--- config.mk ---
export PLATFORM = asap7
export DESIGN_NAME = alu_exec_stage
export DESIGN_NICKNAME = d
export VERILOG_FILES = /design/src/rtl/alu_pkg.sv /design/src/rtl/alu_mul_seq.sv /design/src/rtl/alu_exec_stage.sv
export SDC_FILE = /design/constraint.sdc
export NUM_CORES = 1
export LEC_CHECK = 0
export BUFFER_PORTS_ARGS = -buffer_cell BUFx2_ASAP7_75t_R
export CAP_MARGIN = 20
export CORE_MARGIN = 1
export CORE_UTILIZATION = 45
export CORNER = BC
export CTS_BUF_LIST = BUFx8_ASAP7_75t_R BUFx16f_ASAP7_75t_R
export DETAILED_ROUTE_END_ITERATION = 10
export PLACE_DENSITY = 0.65
export REMOVE_ABC_BUFFERS = 1
export SLEW_MARGIN = 20
export SYNTH_ARGS = -nofsm -noshare
export SYNTH_HDL_FRONTEND = slang
export SYNTH_SLANG_ARGS = --single-unit
--- constraint.sdc ---
# times in ps, capacitances in fF
create_clock -name clk -period 410 [get_ports clk]
set_input_delay 20.5 -clock clk [delete_from_list [all_inputs] [get_ports clk]]
set_output_delay 20.5 -clock clk [all_outputs]
set_load 0.5 [all_outputs]
--- src/rtl/alu_pkg.sv ---
// Shared definitions for the ALU execute stage.
// Op select bit positions and FSM state encoding.
package alu_pkg;

    localparam int NUM_OPS = 8;

    localparam int OP_ADD  = 0;
    localparam int OP_SUB  = 1;
    localparam int OP_AND  = 2;
    localparam int OP_OR   = 3;
    localparam int OP_XOR  = 4;
    localparam int OP_NOTA = 5;
    localparam int OP_SHL  = 6;
    localparam int OP_MUL  = 7;

    typedef enum logic {
        IDLE,
        MUL_BUSY
    } alu_state_t;

endpackage

--- src/rtl/alu_mul_seq.sv ---
// Iterative shift-add multiplier, one partial product per cycle.
// done and prod are combinational on the final step so the caller can load them that edge.
module alu_mul_seq #(
    parameter int WIDTH = 8
) (
    input  logic               clk,
    input  logic               reset_n,
    input  logic               start,
    input  logic [WIDTH-1:0]   a,
    input  logic [WIDTH-1:0]   b,
    output logic               done,
    output logic [2*WIDTH-1:0] prod
);

    localparam int CW = $clog2(WIDTH);

    logic               busy;
    logic [2*WIDTH-1:0] mcand;
    logic [2*WIDTH-1:0] acc;
    logic [2*WIDTH-1:0] partial;
    logic [WIDTH-1:0]   mplier;
    logic [CW-1:0]      count;

    assign partial = mplier[0] ? mcand : '0;
    assign prod    = acc + partial;
    assign done    = busy && (count == CW'(WIDTH - 1));

    always_ff @(posedge clk or negedge reset_n) begin
        if (!reset_n) begin
            busy   <= 1'b0;
            mcand  <= '0;
            acc    <= '0;
            mplier <= '0;
            count  <= '0;
        end else if (start) begin
            busy   <= 1'b1;
            mcand  <= {{WIDTH{1'b0}}, a};
            acc    <= '0;
            mplier <= b;
            count  <= '0;
        end else if (busy) begin
            acc    <= prod;
            mcand  <= mcand << 1;
            mplier <= mplier >> 1;
            count  <= count + CW'(1);
            if (done) begin
                busy <= 1'b0;
            end
        end
    end

endmodule

--- src/rtl/alu_exec_stage.sv ---
// Registered ALU execute stage fed by a one-hot op decoder.
// Single-cycle ops land in the output register at accept; MUL goes through alu_mul_seq.
module alu_exec_stage
    import alu_pkg::*;
#(
    parameter int WIDTH = 8
) (
    input  logic               clk,
    input  logic               reset_n,
    input  logic               in_valid,
    output logic               in_ready,
    input  logic [NUM_OPS-1:0] op_sel,
    input  logic [WIDTH-1:0]   a,
    input  logic [WIDTH-1:0]   b,
    output logic               out_valid,
    input  logic               out_ready,
    output logic [WIDTH-1:0]   result,
    output logic               carry,
    output logic               zero,
    output logic               err
);

    alu_state_t         state;
    logic               sel_ok;
    logic               is_mul;
    logic               accept;
    logic               mul_done;
    logic [2*WIDTH-1:0] mul_prod;
    logic [WIDTH:0]     sum;
    logic [WIDTH:0]     diff;
    logic [WIDTH-1:0]   res_n;
    logic               cy_n;

    assign sel_ok = $onehot(op_sel);
    assign is_mul = sel_ok && op_sel[OP_MUL];
    assign sum    = {1'b0, a} + {1'b0, b};
    assign diff   = {1'b0, a} - {1'b0, b};

    // Gated by reset_n so the stage advertises nothing while held in reset.
    assign in_ready = reset_n && (state == IDLE) && (!out_valid || out_ready);
    assign accept   = in_valid && in_ready;

    always_comb begin
        res_n = '0;
        cy_n  = 1'b0;
        if (sel_ok) begin
            unique case (1'b1)
                op_sel[OP_ADD]: begin
                    res_n = sum[WIDTH-1:0];
                    cy_n  = sum[WIDTH];
                end
                op_sel[OP_SUB]: begin
                    res_n = diff[WIDTH-1:0];
                    cy_n  = diff[WIDTH];
                end
                op_sel[OP_AND]:  res_n = a & b;
                op_sel[OP_OR]:   res_n = a | b;
                op_sel[OP_XOR]:  res_n = a ^ b;
                op_sel[OP_NOTA]: res_n = ~a;
                op_sel[OP_SHL]: begin
                    res_n = {a[WIDTH-2:0], 1'b0};
                    cy_n  = a[WIDTH-1];
                end
                default: res_n = '0;
            endcase
        end
    end

    alu_mul_seq #(
        .WIDTH(WIDTH)
    ) u_mul (
        .clk     (clk),
        .reset_n (reset_n),
        .start   (accept && is_mul),
        .a       (a),
        .b       (b),
        .done    (mul_done),
        .prod    (mul_prod)
    );

    always_ff @(posedge clk or negedge reset_n) begin
        if (!reset_n) begin
            state     <= IDLE;
            out_valid <= 1'b0;
            result    <= '0;
            carry     <= 1'b0;
            zero      <= 1'b0;
            err       <= 1'b0;
        end else begin
            if (out_valid && out_ready) begin
                out_valid <= 1'b0;
            end
            unique case (state)
                IDLE: begin
                    if (accept && is_mul) begin
                        state <= MUL_BUSY;
                    end else if (accept) begin
                        out_valid <= 1'b1;
                        result    <= res_n;
                        carry     <= cy_n;
                        zero      <= (res_n == '0);
                        err       <= !sel_ok;
                    end
                end
                MUL_BUSY: begin
                    if (mul_done) begin
                        state     <= IDLE;
                        out_valid <= 1'b1;
                        result    <= mul_prod[WIDTH-1:0];
                        carry     <= |mul_prod[2*WIDTH-1:WIDTH];
                        zero      <= (mul_prod[WIDTH-1:0] == '0);
                        err       <= 1'b0;
                    end
                end
                default: state <= IDLE;
            endcase
        end
    end

endmodule

Yosys cells after proc, flatten, opt, wreduce, memory -nomap -nowiden --
Index checks and enable logic that the tools add are counted.
Operators by class: multiplexer cells 39, bitwise operators 5, equality and inequality tests 5, reductions and logical operators 15, add/sub/neg operators 11
Operators with widths (number):
- 2-to-1 mux 16 bit | 5
- one-hot mux 8 bit (7 select lines) | 1
- 2-to-1 mux 8 bit | 6
- 2-to-1 mux 1 bit | 18
- adder 16 bit | 1
- zero test 8 bit | 2
- one-hot mux 8 bit (2 select lines) | 1
- one-hot mux 1 bit (2 select lines) | 5
- adder 8 x 8 -> 9 bit | 1
- subtractor 8 x 8 -> 9 bit | 1
- adder 1 x 1 -> 2 bit | 4
- bitwise AND 8 bit | 1
- NOT 8 bit | 1
- bitwise OR 8 bit | 1
- OR reduction 8 bit | 1
- bitwise XOR 8 bit | 1
- logical AND 1 bit | 7
- adder 2 x 2 -> 3 bit | 2
- 2-to-1 mux 3 bit | 2
- adder 3 x 3 -> 4 bit | 1
- equality test 4 x 1 -> 1 bit, second input constant | 1
- != test 2 bit, second input constant | 2
- adder 3 x 1 -> 3 bit, second input constant | 1
- equality test 3 bit, second input constant | 1
- other kinds (7) | 8
Word-level totals: output and inout port bits 13, logic and storage cells 86, bits in registers 57

Depth between registers and ports, before layout --
Gate-level depths: netlist (run 1).
word-level depth 9, depth in mapped cells 17, depth with buffers taken out 13

Modules after synthesis --
A second synthesis (run 1) with hierarchy kept.
Second synthesis, totals: cells, all modules 667, area, all modules 83.879 sq um
Modules (own cells, without submodules):
- alu_mul_seq | area an instance 52.721 sq um, cells an instance 396, times used 1
- alu_exec_stage | area an instance 31.157 sq um, cells an instance 271, times used 1

Least setup slack after synthesis (run 1) --
No wires, ideal clock.
path kind flip-flop to flip-flop, start point register u_mul.mplier[0], end point register carry, cell stages (with the launch flop) 18, setup slack -8.5 ps, required time 404.1 ps, clock period less this slack 418.5 ps, arrival 412.5 ps, cell sequence DFFASRHQNx1 -> BUFx6f -> BUFx6f -> BUFx2 -> BUFx2 -> OR2x2 -> FAx1 -> INVx2 -> FAx1 -> INVx1 -> AO21x1 -> AO221x1 -> AO32x1 -> AO221x1 -> XNOR2x2 -> OR4x1 -> OR5x1 -> OA211x2
On the way: cells in the longest elaborated chain, start to end 5
Ends and longest elaborated chain:
- start: declaration | line alu_mul_seq.sv:21 | logic [WIDTH-1:0] mplier;
- start signal: assignment | line alu_mul_seq.sv:44 | mplier <= mplier >> 1;
- 2-to-1 mux 16 bit | line alu_mul_seq.sv:24 | assign partial = mplier[0] ? mcand : '0;
- adder 16 bit | line alu_mul_seq.sv:25 | assign prod = acc + partial;
- OR reduction 8 bit | line alu_exec_stage.sv:110 | carry <= |mul_prod[2*WIDTH-1:WIDTH];
- 2-to-1 mux 1 bit | line alu_exec_stage.sv:106 | if (mul_done) begin
- one-hot mux 1 bit (2 select lines) | line alu_exec_stage.sv:93 | unique case (state)
- end signal: assignment | line alu_exec_stage.sv:100 | carry <= cy_n;
- end signal: assignment | line alu_exec_stage.sv:110
- end: declaration | line alu_exec_stage.sv:18 | output logic carry,
Every way passes these cells. The select of a mux whose other input is x is not followed. A chain may end at the register's enable or synchronous reset.

Final worst setup path (run 1) --
Ends and elaborated chain as after synthesis.

==> results of run 1 <==
## final cells by class
class,instances,area (µm²)
clock inverters,5,0.3645
inverters,69,3.076
well taps,96,2.799
multi-input cells,441,49.34
clock buffers,11,1.925
fillers,900,84.97
repair buffers,55,4.184
tie cells,57,2.493
flip-flops and latches,57,21.61
## worst paths after layout
path | to | startpoint | depth (start not counted) | slack [ps]
worst max-delay path | carry | u_mul.mplier[0] | 12 | 43
worst min-delay path | u_mul.mcand[3] | a[3] | 2 | 5
worst max register to register | carry | u_mul.mplier[0] | 12 | 43
worst min register to register | out_valid | out_valid | 1 | 41
max in group asynchronous | u_mul.mplier[6] | reset_n | 2 | 354
min in group asynchronous | u_mul.count[0] | reset_n | 2 | 9
## synth_stat cells, drive strengths merged
cell type  count
AO33           1
OAI21         10
BUF           58
OR5            8
AO211          1
MAJ           24
OR4           15
NOR3           1
AOI221         1
AND3          24
OAI22          3
AO22           4
AO222          3
AO21          55
XNOR2         40
OR3           20
OA211         26
INV           69
NOR2          28
OA22           8
AO221         18
DFFASRHQN     57
AND4           3
AOI21          5
NAND2         46
XOR2          10
OR2           21
OA21          23
AO31           1
AND2          29
OA31           2
TIEHI          1
AOI22          2
AOI211         1
AO32           1
FA             7
## per-layer routing
| layer | vias up | GRT usage (%) |
|---|---|---|
| M7 | - | 0 |
| M6 | 0 | 0 |
| M5 | 0 | 2.413 |
| M4 | 31 | 1.821 |
| M3 | 276 | 18.59 |
| M2 | 3299 | 20.59 |
| M1 | 2199 | - |
## cells by family (layout without fill, tap and decap cells)
family	after synthesis	count (layout)	share of synthesized area (%)
buffers and inverters	127	140	9.716
DFF	57	57	27.48
other	1	57	0.05563
xor gates and xnor gates	50	50	10.25
and+or+nand+nor	195	195	22.42
adders and majority gates	31	31	5.822
AOI/OAI and AO/OA	165	165	24.25
## through the flow
stage | hold WS (ps) | instances
global placement | 29.33 | 772
global route | 3.770 | 791
detailed placement | 29.58 | 772
CTS | 2.494 | 791
finish | 4.506 | 791
floorplan | 3.597 | 624
## repair_timing
action,4_1_cts,5_1_grt
endpoints found under the setup margin,0,0
hold buffers,3,0
setup buffers,0,0
endpoints found under the hold margin,2,0
## sequential cells by signal, indices dropped and copies added, names as in the netlist, 3 cells and up
| signal | count |
|---|---|
| u_mul.acc | 16 |
| u_mul.mcand | 16 |
| result | 8 |
| u_mul.mplier | 8 |
| u_mul.count | 3 |
## critical path, cell delays in order (launching register included)
cell	delay, ps
DFFASRHQNx1_ASAP7_75t_R	50
BUFx3_ASAP7_75t_R	40
OR2x2_ASAP7_75t_R	30
FAx1_ASAP7_75t_R	17
INVx1_ASAP7_75t_R	19
AO21x1_ASAP7_75t_R	19
AO221x1_ASAP7_75t_R	25
AO32x1_ASAP7_75t_R	30
AO221x1_ASAP7_75t_R	29
XNOR2x2_ASAP7_75t_R	21
OR4x1_ASAP7_75t_R	25
OR5x1_ASAP7_75t_R	33
OA211x2_ASAP7_75t_R	22
## power by group through the flow
stage	clock network, mW	logic [mW]	registers (mW)
finish	0.215	1.26	0.496
global route	0.224	1.32	0.505
CTS	0.218	1.26	0.497
detailed placement	0	1.26	0.500
global placement	0	1.25	0.497
floorplan	0	1.09	0.516
==> flow_summary.ini, run 1 <==
[logic_synthesis]
post_synth_num_cell_types = 42
ys_ff_latch = 57
syn-instance-count = 626
synth_top_cell_by_area = DFFASRHQNx1_ASAP7_75t_R
synth.area.top_cells = DFFASRHQNx1_ASAP7_75t_R, XNOR2x2_ASAP7_75t_R, AO21x1_ASAP7_75t_R
seq_area_frac_synth_pct = 27.48
fraction_of_synthesized_cell_area_taken_by_the_top_area_cell_type_pct = 27.48
netlist_area_um2 = 78.63
synth.yosys.warnings = 1
synthesis.area_per_instance_um2 = 0.1256

[power]
seq_power_share_pct = 25.1
vdd_ir_drop_max_v = 0.005593
share_clk_of_total_power_pct = 10.9
power_switching_share_pct = 39.82
leakage_nw = 49.46
power_mw = 1.975
power.share.combinational_pct = 64.0
cellPowerDensity_nw_per_um2 = 23020
p_int_mw = 1.188
total_switching_power_mw = 0.7865

[sta]
fin_skew_ps = 2.302
max_freq_mhz = 2727
setup_total_negative_slack_ps = 0
fin_crit_sh_pct = 89.45
min_period_ps = 366.8
unrepaired_setup_endpoints_after_global_routing = no
maxSlewViolCount = 0
postLayoutSetupSlackWorst_ps = 43.25
finalSetupViolations = 0
worst_slew_pin_slew_ps = 164.3
relSlewSlack_pct = 48.66
report.final.hold_viol_count = 0

[cells_and_area]
finish.net_count = 725
post_route_cells_drive_above_1_share_pct = 37.41
synthToLayoutAreaGrowth_pct = 9.104
n_antenna_cell = 0
postLayoutCoreUtil_pct = 50.24
layout.cells.most_common = INVx1_ASAP7_75t_R
final_cell_area_um2 = 85.79
final_cell_mix = INVx1_ASAP7_75t_R, DFFASRHQNx1_ASAP7_75t_R, TIEHIx1_ASAP7_75t_R

[routing]
route.vias.total = 5805
wl_m4_um = 113
m3RoutedLength_um = 851
drt-wirelength-per-cell_um = 2.078
detail_route.wirelength.m2_um = 646
route.top_layer_used = M5
route.detailed.drc = 0
drt_wl_total_mm = 1.644
postRouteAntennaNets = 0
drt_first_iter_violations = 269
vias_per_cell = 7.339
drt_pre_antenna_iters = 4

[die]
die_width_um = 15.22
starting_density_of_the_core_pct = 46.05
fp.dieArea_um2 = 231.6
placementRows = 48
floorplan.die.height_um = 15.22
core_area_um2 = 170.8
io_pins = 41

[global_routing]
grt_pass1_wl_mm = 2.647
first_global_vias = 5373
global_route.usage.total_pct = 8.947
globalRoute.totalOverflow = 0
grt_start_max_net_pins = 58

[worst_hold_path]
worst_hold_class = input port to flop

[worst_setup_path]
timing_worst_setup_path_type = flop to flop
peak_fanout_along_the_critical_path = 44
cp-end-kind = flop
start_kind = flop
critPathRequiredTime_ps = 445
worst_ep_arrival_time_ps = 402

[clocking]
h_tree_depth = 3
clock-root-buffer = BUFx8_ASAP7_75t_R
tritoncts.num_buffers = 9
cts_max_path_buffers = 2
clock_sinks = 57
clock_latency_ps = 40
clkSlewWorstSetupHoldPaths_ps = 11
post_cts.resized_instances = 0
cts_tree = done

[placement]
place_worst_setup_slack_ps = 39.69
hpwlAfterDp_mm = 1.215
portBuffers = 40
post_dp_cell_area_um2 = 83.28
finalWeightedCongestion = 0.5641

[job]
max_cap_violations = 0

[outcome]
outcome = finished clean
Power figures use the tool's default switching activity.
==> run 2: changes to the inputs <==
--- a/config.mk
+++ b/config.mk
@@ -5,14 +5,15 @@
 export SDC_FILE = /design/constraint.sdc
 export NUM_CORES = 1
 export LEC_CHECK = 0
-export BUFFER_PORTS_ARGS = -buffer_cell BUFx2_ASAP7_75t_R
 export CAP_MARGIN = 20
+export CORE_ASPECT_RATIO = 2
 export CORE_MARGIN = 1
 export CORE_UTILIZATION = 45
 export CORNER = BC
 export CTS_BUF_LIST = BUFx8_ASAP7_75t_R BUFx16f_ASAP7_75t_R
 export DETAILED_ROUTE_END_ITERATION = 10
-export PLACE_DENSITY = 0.65
+export DONT_BUFFER_PORTS = 1
+export PLACE_DENSITY = 0.62
 export REMOVE_ABC_BUFFERS = 1
 export SLEW_MARGIN = 20
 export SYNTH_ARGS = -nofsm -noshare
==> flow_summary.ini, run 2 (synthesized netlist as in run 1, its figures left out) <==
[routing]
drt_first_iter_violations = 168
postRouteAntennaNets = 0
drt_pre_antenna_iters = 4
vias_per_cell = 7.129
route.detailed.drc = 0
drt_wl_total_mm = 1.853
route.vias.total = 5846
drt-wirelength-per-cell_um = 2.260

[worst_setup_path]
worst_ep_arrival_time_ps = 410
reg2reg_depth = 12
crit_chain = BUFx3 > OR2x2 > FAx1 > INVx1 > AO21x1 > AO221x1 > AO32x1 > AO221x1 > XNOR2x2 > OR4x1 > OR5x1 > OA211x2
cpMaxStageDelayCell = DFFASRHQNx1_ASAP7_75t_R
worst_path_dominant_cell_family = compound AO/OA/AOI/OAI gates
timing.critical_path.mode_cell = AO221x1_ASAP7_75t_R
critPathRequiredTime_ps = 446
r2r_slack_ps = 36
timing_worst_setup_path_type = flop to flop
cp-end-kind = flop
critical_path_cell_count = 12
start_kind = flop
path_buf_inv = 2
peak_fanout_along_the_critical_path = 44
critPathMaxStageDelay_ps = 51

[worst_hold_path]
min_path_cells = 3
worst_hold_class = input port to flop

[placement]
finalWeightedCongestion = 0.5800
place_worst_setup_slack_ps = 41.13
hpwlAfterDp_mm = 1.420
portBuffers = 0

[cells_and_area]
post_route_cells_drive_above_1_share_pct = 36.26
layout.cells.most_common = INVx1_ASAP7_75t_R
reg_top3 = u_mul.acc x16, u_mul.mcand x16
n_antenna_cell = 0
synthToLayoutAreaGrowth_pct = 9.364
fillCellCount = 950
finish.net_count = 715
final_cell_mix = INVx1_ASAP7_75t_R, DFFASRHQNx1_ASAP7_75t_R, TIEHIx1_ASAP7_75t_R

[sta]
finalSetupViolations = 0
report.final.hold_viol_count = 0
relSlewSlack_pct = 31.79
max_freq_mhz = 2677
min_period_ps = 373.5
unrepaired_setup_endpoints_after_global_routing = no
maxSlewViolCount = 0
fin_skew_ps = 3.127
fin_crit_sh_pct = 91.10
worst_slew_pin_slew_ps = 218.3
postLayoutSetupSlackWorst_ps = 36.48
setup_total_negative_slack_ps = 0

[global_routing]
grt_pass1_wl_mm = 2.860
global_route.usage.total_pct = 9.870
globalRoute.totalOverflow = 0
gr-usage-m4_pct = 2.566
grt_start_max_net_pins = 58
globalRoutem2Util_pct = 15.70
first_global_vias = 5642
grt_m3_use_pct = 24.90
grt_most_used_layer = M3

[clocking]
cts_max_path_buffers = 2
clkSlewWorstSetupHoldPaths_ps = 11
cts_tree = done
clock-root-buffer = BUFx8_ASAP7_75t_R
post_cts.resized_instances = 0
h_tree_depth = 3
ctsHoldBuffers = 36
tritoncts.num_buffers = 9
clock_latency_ps = 41
clock_sinks = 57
post-cts-setup-buffer-count = 0

[outcome]
outcome = finished clean

[die]
floorplan.die.height_um = 20.69
placementRows = 68
core_area_um2 = 170.5
fp.dieArea_um2 = 234.8
io_pins = 41
die_width_um = 11.35
starting_density_of_the_core_pct = 46.11

[job]
max_cap_violations = 0

[power]
leakage_nw = 48.80
cellPowerDensity_nw_per_um2 = 23020
power_mw = 1.979
vdd_ir_drop_max_v = 0.004775
## run 2: cell count changes in the layout (fill, tap and decap cells not counted), sizes merged
cell,change
BUF,-11
## run 2: worst paths after layout
kind / startpoint / to
setup / recovery: u_mul.mplier[0] / carry
hold / removal: b[3] / u_mul.mplier[3]
setup reg to reg: u_mul.mplier[0] / carry
hold reg to reg: u_mul.acc[15] / u_mul.acc[15]
max in group asynchronous: reset_n / u_mul.mcand[6]
min in group asynchronous: reset_n / result[4]
## run 2: worst min-delay path, stage by stage
cell                delay (ps)
BUFx2_ASAP7_75t_R           11
AO21x1_ASAP7_75t_R          14
BUFx2_ASAP7_75t_R           12
## run 2: layer usage
layer | routed length, µm | part of all wire (%) | up-vias
M1 | - | - | 2179
M2 | 516 | 28 | 3326
M3 | 1148 | 62 | 280
M4 | 117 | 6.3 | 61
M5 | 71 | 3.8 | 0
M6 | 0 | 0 | 0
M7 | 0 | 0 | -
## run 2: cell type report
class,instances,area (µm²),share of cell area (%)
clock buffer,10,1.750,2.035
clock inverter,5,0.2916,0.3391
inverter,69,3.076,3.577
multi-input combinational,441,49.34,57.38
sequential,57,21.61,25.13
tap,136,3.966,4.612
tie,57,2.493,2.899
timing repair buffer,45,3.470,4.035
## run 2: power by group
group | internal [mW] | switching (mW)
logic | 0.724 | 0.561
registers | 0.349 | 0.149
clock network | 0.114 | 0.0830
total | 1.19 | 0.793
## run 2: metrics by stage
stage               instance area (µm²)  util [%]  hold slack (ps)  std cells
floorplan                         76.52         -            3.597        624
global placement                  81.33     47.69            11.45        769
detailed placement                81.33     47.69            11.45        769
CTS                               85.99     50.43            3.022        820
global route                      85.99     50.43            3.472        820
finish                            85.99     50.43            4.974        820
==> run 3: changes to the inputs <==
--- a/config.mk
+++ b/config.mk
@@ -8,12 +8,12 @@
 export CAP_MARGIN = 20
 export CORE_ASPECT_RATIO = 2
 export CORE_MARGIN = 1
-export CORE_UTILIZATION = 45
+export CORE_UTILIZATION = 58
 export CORNER = BC
 export CTS_BUF_LIST = BUFx8_ASAP7_75t_R BUFx16f_ASAP7_75t_R
 export DETAILED_ROUTE_END_ITERATION = 10
 export DONT_BUFFER_PORTS = 1
-export PLACE_DENSITY = 0.62
+export PLACE_DENSITY = 0.77
 export REMOVE_ABC_BUFFERS = 1
 export SLEW_MARGIN = 20
 export SYNTH_ARGS = -nofsm -noshare
==> flow_summary.ini, run 3 (synthesized netlist as in run 1, its figures left out) <==
[clocking]
h_tree_depth = 3
clock-root-buffer = BUFx8_ASAP7_75t_R
post_cts.resized_instances = 0
clkSlewWorstSetupHoldPaths_ps = 11
clock_latency_ps = 40
cts_max_path_buffers = 2
clock_sinks = 57
tritoncts.num_buffers = 9
cts_tree = done

[worst_setup_path]
cp-end-kind = flop
timing_worst_setup_path_type = flop to flop
worst_ep_arrival_time_ps = 399
cpMaxStageDelayCell = DFFASRHQNx1_ASAP7_75t_R
start_kind = flop
crit_chain = BUFx3 > OR2x2 > FAx1 > INVx1 > AO21x1 > AO221x1 > AO32x1 > AO221x1 > XNOR2x2 > OR4x1 > OR5x1 > OA211x2
path_buf_inv = 2
timing.critical_path.mode_cell = AO221x1_ASAP7_75t_R
r2r_slack_ps = 45
peak_fanout_along_the_critical_path = 44
critPathMaxStageDelay_ps = 50
worst_path_dominant_cell_family = compound AO/OA/AOI/OAI gates
critPathRequiredTime_ps = 444

[global_routing]
grt_start_max_net_pins = 58
grt_pass1_wl_mm = 2.747
global_route.usage.total_pct = 11.62
first_global_vias = 5648
globalRoute.totalOverflow = 0

[sta]
min_period_ps = 365.1
unrepaired_setup_endpoints_after_global_routing = no
max_freq_mhz = 2739
relSlewSlack_pct = 34.62
report.final.hold_viol_count = 0
setup_total_negative_slack_ps = 0
worst_slew_pin_slew_ps = 209.2
fin_skew_ps = 2.801
hold_ws_ps = 4.927
finalSetupViolations = 0
maxSlewViolCount = 0
fin_crit_sh_pct = 89.06

[outcome]
outcome = finished clean

[die]
core_area_um2 = 132.1
placementRows = 60
die_width_um = 10.23
floorplan.die.height_um = 18.47
starting_density_of_the_core_pct = 59.53
fp.dieArea_um2 = 189.0
io_pins = 41

[placement]
portBuffers = 0
finalWeightedCongestion = 0.5891
hpwlAfterDp_mm = 1.336
dp_cells = 751
post_dp_cell_area_um2 = 80.74

[routing]
route.detailed.drc = 0
drt_wl_total_mm = 1.755
drt_pre_antenna_iters = 4
drt_first_iter_violations = 134
drt-wirelength-per-cell_um = 2.188
postRouteAntennaNets = 0
route.vias.total = 5948
vias_per_cell = 7.416

[cells_and_area]
final_cell_mix = INVx1_ASAP7_75t_R, DFFASRHQNx1_ASAP7_75t_R, TIEHIx1_ASAP7_75t_R
layout.cells.most_common = INVx1_ASAP7_75t_R
synthToLayoutAreaGrowth_pct = 8.771
n_antenna_cell = 0
post_route_cells_drive_above_1_share_pct = 36.22
reg_top3 = u_mul.acc x16, u_mul.mcand x16
final_cell_area_um2 = 85.53
finish.net_count = 713
finish.cell_count_without_fillers = 802

[power]
cellPowerDensity_nw_per_um2 = 23150
leakage_nw = 48.81
vdd_ir_drop_max_v = 0.005399

[job]
max_cap_violations = 0

[worst_hold_path]
worst_hold_class = input port to flop
[run 3: cell types whose count changed in the layout (fill, tap and decap cells not counted)]
cell | previous run | this run
BUFx3_ASAP7_75t_R | 8 | 5
BUFx6f_ASAP7_75t_R | 1 | 2
BUFx8_ASAP7_75t_R | 10 | 11
INVx1_ASAP7_75t_R | 68 | 67
INVx2_ASAP7_75t_R | 3 | 4
INVx3_ASAP7_75t_R | 3 | 2
[run 3: final cells by class]
cell class,count,area (µm²)
Fill cell,759,46.57
Inverter,69,3.076
Timing Repair Buffer,43,3.353
Tie cell,57,2.493
Clock inverter,4,0.2333
Multi-Input combinational cell,441,49.34
Tap cell,120,3.499
Clock buffer,11,1.925
Sequential cell,57,21.61
[run 3: where the power goes]
part / switching (mW) / internal (mW)
Clock: 0.0800 / 0.124
Sequential: 0.156 / 0.349
Combinational: 0.548 / 0.723
[run 3: layer usage]
layer / vias up / wire length [µm] / global-route usage (%)
M1: 2174 / - / -
M2: 3310 / 465 / 19.02
M3: 379 / 1065 / 29.06
M4: 81 / 127 / 2.423
M5: 2 / 91 / 4.507
M6: 2 / 0 / 0
M7: - / 4 / 0.3883
[run 3: final timing paths]
check / start / end / depth (start not counted)
max in group asynchronous: reset_n / u_mul.acc[12] / 1
max: u_mul.mplier[0] / carry / 12
min in group asynchronous: reset_n / u_mul.acc[7] / 1
min reg2reg: u_mul.acc[15] / u_mul.acc[15] / 1
min: b[3] / u_mul.mplier[3] / 3
max reg2reg: u_mul.mplier[0] / carry / 12
[run 3: metrics by stage]
stage | worst slack (ps) | power (mW) | utilization [%]
floorplan | -35.26 | 1.601 | -
global placement | 46.58 | 1.710 | 61.13
detailed placement | 41.91 | 1.722 | 61.13
CTS | 40.14 | 1.971 | 64.75
global route | 28.41 | 2.034 | 64.75
finish | 44.86 | 1.980 | 64.75
[run 3: repair_timing]
item,in CTS,in global routing
hold buffers,36,0
endpoints found under the hold margin,74,0
setup buffers,0,0
[run 3: worst reg2reg max path, stage delays in order, from the launching register on]
cell and delay, ps:
DFFASRHQNx1_ASAP7_75t_R 50, BUFx3_ASAP7_75t_R 38, OR2x2_ASAP7_75t_R 33, FAx1_ASAP7_75t_R 18, INVx1_ASAP7_75t_R 19, AO21x1_ASAP7_75t_R 19
AO221x1_ASAP7_75t_R 25, AO32x1_ASAP7_75t_R 29, AO221x1_ASAP7_75t_R 29, XNOR2x2_ASAP7_75t_R 21, OR4x1_ASAP7_75t_R 25, OR5x1_ASAP7_75t_R 32
OA211x2_ASAP7_75t_R 22
